$ cat src/rtl/data_store_buffer.sv
// Posted-write store buffer between the core data port and a synchronous SRAM.
// Loads own the SRAM port except when a starving buffer forces one drain.
module data_store_buffer #(
    parameter int DEPTH      = 4,
    parameter int STARVE_MAX = 8
) (
    input  logic        clk,
    input  logic        rst,
    input  logic        cpu_en,
    input  logic [3:0]  cpu_wen,
    input  logic [31:0] cpu_addr,
    input  logic [31:0] cpu_wdata,
    output logic [31:0] cpu_rdata,
    output logic        cpu_stall,
    output logic        buf_empty,
    output logic        sram_en,
    output logic [3:0]  sram_wen,
    output logic [31:0] sram_addr,
    output logic [31:0] sram_wdata,
    input  logic [31:0] sram_rdata
);

    localparam int PW = (DEPTH > 1) ? $clog2(DEPTH) : 1;
    localparam int CW = $clog2(DEPTH) + 1;
    localparam int SW = (STARVE_MAX < 1) ? 1 : $clog2(STARVE_MAX + 1);

    logic [29:0]   ent_addr_q [DEPTH];
    logic [3:0]    ent_wen_q  [DEPTH];
    logic [31:0]   ent_data_q [DEPTH];

    logic [PW-1:0] head_q, head_d;
    logic [PW-1:0] tail_q, tail_d;
    logic [CW-1:0] count_q, count_d;
    logic [SW-1:0] starve_q, starve_d;
    logic          load_pending_q, load_pending_d;
    logic [3:0]    fwd_mask_q, fwd_mask_d;
    logic [31:0]   fwd_data_q, fwd_data_d;

    logic          is_store, is_load, full, non_empty;
    logic          forced, load_acc, store_acc, drain;
    logic [PW-1:0] fwd_idx;

    assign is_store  = cpu_en && (cpu_wen != 4'b0000);
    assign is_load   = cpu_en && (cpu_wen == 4'b0000);
    assign full      = (count_q == CW'(DEPTH));
    assign non_empty = (count_q != '0);
    assign buf_empty = !non_empty;

    // A starved buffer steals exactly one load cycle; the load retries next cycle.
    assign forced    = is_load && non_empty && (starve_q == SW'(STARVE_MAX));
    assign load_acc  = is_load && !forced;
    assign store_acc = is_store && !full;
    assign drain     = non_empty && !load_acc;
    assign cpu_stall = (is_store && full) || forced;

    always_comb begin
        sram_en    = 1'b0;
        sram_wen   = 4'b0000;
        sram_addr  = 32'h0;
        sram_wdata = 32'h0;
        if (load_acc) begin
            sram_en   = 1'b1;
            sram_addr = {cpu_addr[31:2], 2'b00};
        end else if (drain) begin
            sram_en    = 1'b1;
            sram_wen   = ent_wen_q[head_q];
            sram_addr  = {ent_addr_q[head_q], 2'b00};
            sram_wdata = ent_data_q[head_q];
        end
    end

    // Walk oldest to youngest so younger entries overwrite older lanes.
    // The head entry is still included when it drains this same cycle.
    always_comb begin
        fwd_mask_d = 4'b0000;
        fwd_data_d = 32'h0;
        fwd_idx    = head_q;
        for (int k = 0; k < DEPTH; k++) begin
            fwd_idx = head_q + PW'(k);
            if ((CW'(k) < count_q) && (ent_addr_q[fwd_idx] == cpu_addr[31:2])) begin
                for (int b = 0; b < 4; b++) begin
                    if (ent_wen_q[fwd_idx][b]) begin
                        fwd_mask_d[b]          = 1'b1;
                        fwd_data_d[8*b +: 8]   = ent_data_q[fwd_idx][8*b +: 8];
                    end
                end
            end
        end
    end

    always_comb begin
        head_d         = head_q;
        tail_d         = tail_q;
        count_d        = count_q;
        starve_d       = starve_q;
        load_pending_d = load_acc;
        if (store_acc) begin
            tail_d = tail_q + PW'(1);
        end
        if (drain) begin
            head_d = head_q + PW'(1);
        end
        if (store_acc && !drain) begin
            count_d = count_q + CW'(1);
        end else if (drain && !store_acc) begin
            count_d = count_q - CW'(1);
        end
        if (drain || !non_empty) begin
            starve_d = '0;
        end else if (load_acc) begin
            starve_d = starve_q + SW'(1);
        end
    end

    always_ff @(posedge clk or posedge rst) begin
        if (rst) begin
            head_q         <= '0;
            tail_q         <= '0;
            count_q        <= '0;
            starve_q       <= '0;
            load_pending_q <= 1'b0;
            fwd_mask_q     <= 4'b0000;
            fwd_data_q     <= 32'h0;
        end else begin
            head_q         <= head_d;
            tail_q         <= tail_d;
            count_q        <= count_d;
            starve_q       <= starve_d;
            load_pending_q <= load_pending_d;
            if (load_acc) begin
                fwd_mask_q <= fwd_mask_d;
                fwd_data_q <= fwd_data_d;
            end
        end
    end

    // Entry storage needs no reset; validity comes from head/count.
    always_ff @(posedge clk) begin
        if (store_acc) begin
            ent_addr_q[tail_q] <= cpu_addr[31:2];
            ent_wen_q[tail_q]  <= cpu_wen;
            ent_data_q[tail_q] <= cpu_wdata;
        end
    end

    always_comb begin
        cpu_rdata = 32'h0;
        if (load_pending_q) begin
            for (int b = 0; b < 4; b++) begin
                cpu_rdata[8*b +: 8] = fwd_mask_q[b] ? fwd_data_q[8*b +: 8]
                                                    : sram_rdata[8*b +: 8];
            end
        end
    end

endmodule

$ cat config.mk
export PLATFORM = asap7
export DESIGN_NAME = data_store_buffer
export DESIGN_NICKNAME = d
export VERILOG_FILES = /design/src/rtl/data_store_buffer.sv
export SDC_FILE = /design/constraint.sdc
export NUM_CORES = 1
export LEC_CHECK = 0
export ABC_AREA = 1
export ABC_CLOCK_PERIOD_IN_PS = 660
export BUFFER_PORTS_ARGS = -buffer_cell BUFx2_ASAP7_75t_R
export CORE_ASPECT_RATIO = 0.6
export CORE_UTILIZATION = 55
export CORNER = WC
export DETAILED_ROUTE_END_ITERATION = 12
export MAX_ROUTING_LAYER = M5
export PLACE_DENSITY_LB_ADDON = 0.2
export RECOVER_POWER = 100
export SETUP_SLACK_MARGIN = 20.0
export SYNTH_ARGS = -nofsm -noshare
export SYNTH_HDL_FRONTEND = slang
export SYNTH_SLANG_ARGS = --single-unit
$ cat constraint.sdc
# times in ps, capacitances in fF
create_clock -name clk -period 660 [get_ports clk]
set_input_delay 66 -clock clk [delete_from_list [all_inputs] [get_ports clk]]
set_output_delay 66 -clock clk [all_outputs]
set_load 3 [all_outputs]
Word-level counts from Yosys, hierarchy flattened
Memory sizes are Yosys's and may differ from the RTL's.
Index checks and enable logic that the tools add are counted.
{"block": "op_classes", "mux": 59, "n_eq_ne": 6, "n_reduce_logical": 27, "n_lt_le_gt_ge": 4, "addsub": 7}
{"op": "32-bit 2-to-1 mux", "count": 9}
{"op": "8-bit 2-to-1 mux", "count": 20}
{"op": "30-bit == test", "count": 4}
{"op": "4-bit 2-to-1 mux", "count": 8}
{"op": "1-bit 2-to-1 mux", "count": 20}
{"op": "1-bit logical AND", "count": 14}
{"op": "1-bit zero test", "count": 6}
{"op": "1-bit by 3-bit less-than comparator with 1-bit output, first input constant", "count": 2}
{"op": "2-bit by 3-bit less-than comparator with 1-bit output, first input constant", "count": 2}
{"op": "3-bit 2-to-1 mux", "count": 2}
{"op": "2-bit by 1-bit adder with 2-bit output, second input constant", "count": 2}
{"op": "2-bit adder, second input constant", "count": 2}
{"op": "4-bit by 1-bit adder with 4-bit output, second input constant", "count": 1}
{"op": "4-bit == test, second input constant", "count": 1}
{"op": "4-bit zero test", "count": 1}
{"op": "2-bit nonzero test", "count": 2}
{"op": "4-bit nonzero test", "count": 1}
{"op": "3-bit by 1-bit adder with 3-bit output, second input constant", "count": 1}
{"op": "3-bit == test, second input constant", "count": 1}
{"op": "3-bit nonzero test", "count": 1}
{"op": "3-bit by 1-bit subtractor with 3-bit output, second input constant", "count": 1}
{"op": "1-bit logical OR", "count": 2}
{"block": "totals", "ramBits": 264, "output_inout_bits": 103, "n_memories": 3, "register_bits": 48, "input_bits": 103}
{"memory": "ent_data_q", "words": 4, "width": 32, "rd": 4, "rd_ports_with_merged_regs": 0, "wr": 1, "line_no": "29", "rtl": "logic [31:0] ent_data_q [DEPTH];"}
{"memory": "ent_addr_q", "words": 4, "width": 30, "rd": 4, "rd_ports_with_merged_regs": 0, "wr": 1, "line_no": "27", "rtl": "logic [29:0] ent_addr_q [DEPTH];"}
{"memory": "ent_wen_q", "words": 4, "width": 4, "rd": 4, "rd_ports_with_merged_regs": 0, "wr": 1, "line_no": "28", "rtl": "logic [3:0] ent_wen_q [DEPTH];"}

Logic depth before layout (Yosys ltp)
{"block": "depth", "word_depth": 11, "mapped_depth": 18, "depth_no_buf": 15}

Least setup slack after synthesis
Ideal clock, no wire load.
{"block": "synth_path", "path_kind": "flip-flop to flip-flop", "start": "reg head_q[0]", "end": "reg fwd_data_q[8]", "t_required_ps": 622.9, "path_stages_with_launch": 19, "slack_ps": 18.9, "period_less_slack_ps": 641.1, "arrival_ps": 604.1, "path_cell_list": "DFFASRHQNx1 -> BUFx12f -> INVx6 -> BUFx4f -> NOR2x1 -> OAI21x1 -> NAND2x1 -> NOR2x1 -> NOR2x1 -> NAND2x1 -> NOR2x1 -> NAND2x1 -> NOR2x2 -> NAND3x2 -> BUFx12f -> NOR2x1 -> NOR2x1 -> OAI21x1 -> AOI21x1"}
{"block": "synth_between", "elab_chain_cells": 10, "word_cells_on_any_way": 22, "cone_classes": "add/sub (3); eq/ne (4); mux (8); reduce/logical (4); memory (3)"}
{"item": "start: declaration", "line_no": "31", "rtl": "logic [PW-1:0] head_q, head_d;"}
{"item": "start signal: assignment", "line_no": "117", "rtl": "head_q <= '0;"}
{"item": "start signal: assignment", "line_no": "125", "rtl": "head_q <= head_d;"}
{"item": "parallel branches: the longest is 9 deep, another holds memory 4 x 30 bit"}
{"item": "32-bit 2-to-1 mux *", "line_no": "80", "rtl": "if ((CW'(k) < count_q) && (ent_addr_q[fwd_idx] == cpu_addr[31:2])) begin"}
{"item": "end signal: assignment", "line_no": "132", "rtl": "fwd_data_q <= fwd_data_d;"}
{"item": "end: declaration", "line_no": "37", "rtl": "logic [31:0] fwd_data_q, fwd_data_d;"}
Every way passes the cells marked *.
A chain may end at the register's enable or synchronous reset.

Worst setup path in the final report
{"block": "layout_path", "start": "reg head_q[0]", "end": "reg fwd_mask_q[0]"}
{"block": "layout_between", "elab_chain_cells": 10, "word_cells_on_any_way": 21, "cone_classes": "add/sub (3); eq/ne (4); mux (8); reduce/logical (4); memory (2)"}
{"item": "parallel branches: the longest is 9 deep, another holds memory 4 x 30 bit"}
{"item": "4-bit 2-to-1 mux *", "line_no": "80"}
{"item": "end signal: assignment", "line_no": "131", "rtl": "fwd_mask_q <= fwd_mask_d;"}
{"item": "end: declaration", "line_no": "36", "rtl": "logic [3:0] fwd_mask_q, fwd_mask_d;"}
Marks and branches as above.

==> out/metrics.cfg <==
[floorplan]
io_pins=206
initial_core_util_pct=56.0
die_h_um=23.1
die_x_um=37.2
coreArea_sq_um=731
row_count=77
die-area_sq_um=861

[placed_design]
dp_hpwl_um=8040
port_buffers=201
dp_slack_ps=-67.1
place.gp.congestion=0.703
place_area_sq_um=447

[power_and_ir_drop]
ir_drop_uv=4930
total_leakage_power_uw=5.40
p_per_area_mw_per_mm2=11600

[critical_path]
crit_slowest_cell=DFFASRHQNx1
endpoint_kind=flop
path_cells=BUFx10 -> BUFx10 -> NAND2x1 -> NAND2x1 -> NAND2x1 -> OAI21x1 -> XOR2x2 -> NAND3x1 -> NOR2x1 -> NAND2x2 -> NOR2x2 -> NAND2x2 -> AND3x1 -> AOI21x1
cp_max_fo=30
startpoint_type=flop
crit_arrival_ps=850
max_stage_delay_ps=113
path_class=reg2reg
required_ps=780
reg2reg_setup_slack_ps=-70
crit_top_cell=NAND2x1

[yosys]
yosysSeqAreaShare_pct=23.2
synth_cell_types=36
yosys_warnings=1
ys_async_sr_fraction_pct=15.4
syn_avg_cell_area_sq_um=0.111
netlist_area_sq_um=409
syn_inst=3684
ys.flop_type=DFFHQNx1
ys_ff_latch=312

[drt]
num_vias=33800
wl_m3_um=4360
via_per_inst=7.59
route.detailed.drc=0
drt_pass1_iterations=4
wl_m2_um=4660
wire_per_inst_um=2.42
m4WireLength_um=1600
finalWirelength_um=10800
drt-initial-drc-count=542
antenna_left=0

[timing]
slew_violations=0
finalCriticalPeriod_ps=730
fmax_mhz=1370
setup-violations-final=102
fin_ws_ps=-70.1
timing.final.crit_share_pct=111
rsz0062_at_grt=true
skew_ps=14.5
slew_headroom_pct=0.0904
worst_pin_slew_ps=320
hold_viol_final=0

[final_layout]
syn2layout_area_growth_pct=14.8
layout_commonest_cell=NOR2x1
nets=4359
finalInstanceArea_sq_um=470
diodes=0
drive_gt1_share_pct=30.5
mostFrequentLayoutCells=NOR2x1, BUFx2, AO21x1

[run]
maxCapViolations=0

[clock_tree]
clockRootBuffer=BUFx8
numCtsBuffers=19
clkTransAtPathRegs_ps=26
tritoncts=done
clock_latency_ps=133
cts.sinks=312
cts_buffer_depth=3
htree_num_levels=1

[outcome]
violations=negative setup slack
run_status=finished, violations left

[global_route]
grt_usage_pct=19.2
grt_pass1_vias=29000
grt_start_max_net_pins=97
grt_first_pass_wirelength_um=16200
overflow=0

[worst_hold_path]
hold_class=in2reg

[Yosys cell counts (12+ instances only)]
library cell,n,area share (%)
AOI211x1,32,1.4
AO32x1,23,0.66
BUFx2,215,3.8
AND3x1,12,0.26
BUFx6f,17,0.61
DFFASRHQNx1,48,4.4
AOI21x1,260,7.4
OA21x2,105,2.6
OAI21x1,299,8.5
INVx1,202,2.2
NAND3x1,39,1.5
NAND2x1,385,8.2
DFFHQNx1,264,19
AO21x1,513,11
BUFx3,38,0.81
XOR2x2,16,0.63
BUFx4f,23,0.66
NOR2x1,828,18
AND2x2,293,6.3
[registers in the layout (all words and copies together), names as in the netlist]
| name | flops |
|---|---|
| count_q | 3 |
| ent_wen_q | 16 |
| ent_data_q | 128 |
| fwd_data_q | 32 |
| fwd_mask_q | 4 |
| starve_q | 4 |
| ent_addr_q | 120 |
| head_q | 2 |
| load_pending_q | 1 |
| tail_q | 2 |
[cells by family after synthesis]
logic type / count (synthesis) / synth area share (%)
AO/OA/AOI/OAI: 1243 / 31.9
XOR/XNOR: 18 / 0.705
buffers and inverters: 504 / 8.55
flip-flops: 312 / 23.2
other: 2 / 0.0214
AND/OR/NAND/NOR: 1605 / 35.6
[per-layer routing]
layer  GRT usage [%]  up-vias  share of wire [%]
M7                 -        -                  0
M6                 -        0                  0
M5              1.26        0                1.6
M4              4.27      192                 15
M3              24.8     2329                 40
M2              41.9    18300                 43
M1                 -    13100                  -
[final cells by class]
cell class | instances | area (sq um)
well taps | 193 | 5.63
flip-flops and latches | 312 | 95.2
repair inverters | 1 | 0.146
tie cells | 50 | 2.19
clock buffers | 25 | 6.77
clock inverters | 8 | 1.14
fillers | 4174 | 261
repair buffers | 798 | 68.7
multi-input cells | 2870 | 281
inverters | 204 | 9.54
[where the power goes]
group / switching [uW] / internal, uW
Combinational: 2250 / 1820
Clock: 169 / 174
Sequential: 234 / 813
[stage by stage]
stage / std cells / util, % / TNS, ps / power [uW] / hold WS [ps]
floorplan: 3732 / - / 0 / 4240 / 78.7
global placement: 4302 / 61.2 / -1946 / 4950 / 97.5
detailed placement: 4302 / 61.2 / -2139 / 4980 / 97.3
CTS: 4450 / 64.1 / -2362 / 5430 / 0.469
global route: 4461 / 64.3 / -5672 / 5680 / 2.89
finish: 4461 / 64.3 / -3510 / 5470 / 7.14
[timing repair]
action / 4_1_cts / 5_1_grt
gates resized for setup: 130 / 31
endpoints found under the setup margin: 102 / 102
pin swaps: 22 / 29
setup buffers: 14 / 5
gates cloned: 10 / 1
endpoints found under the hold margin: 223 / 14
hold buffers: 91 / 5
[critical path: cells and delay by family (launching register included)]
family                 cells  cell delay (ps)
AO/OA/AOI/OAI              2               38
XOR/XNOR                   1               45
buffers and inverters      2              117
flip-flops                 1              113
AND/OR/NAND/NOR            9              377
[path summary, 6_finish.rpt]
kind | from | end | cells after the start
worst max-delay path | head_q[0]$_DFFE_PP0P_ | fwd_mask_q[0]$_DFFE_PP0P_ | 14
worst min-delay path | cpu_addr[25] | ent_addr_q[3][23]$_DFFE_PP_ | 2
worst max register to register | head_q[0]$_DFFE_PP0P_ | fwd_mask_q[0]$_DFFE_PP0P_ | 14
worst min register to register | fwd_data_q[17]$_DFFE_PP0P_ | fwd_data_q[17]$_DFFE_PP0P_ | 3
max in group asynchronous | rst | fwd_data_q[27]$_DFFE_PP0P_ | 6
min in group asynchronous | rst | fwd_data_q[2]$_DFFE_PP0P_ | 5
(Power assumes the default switching activity.)
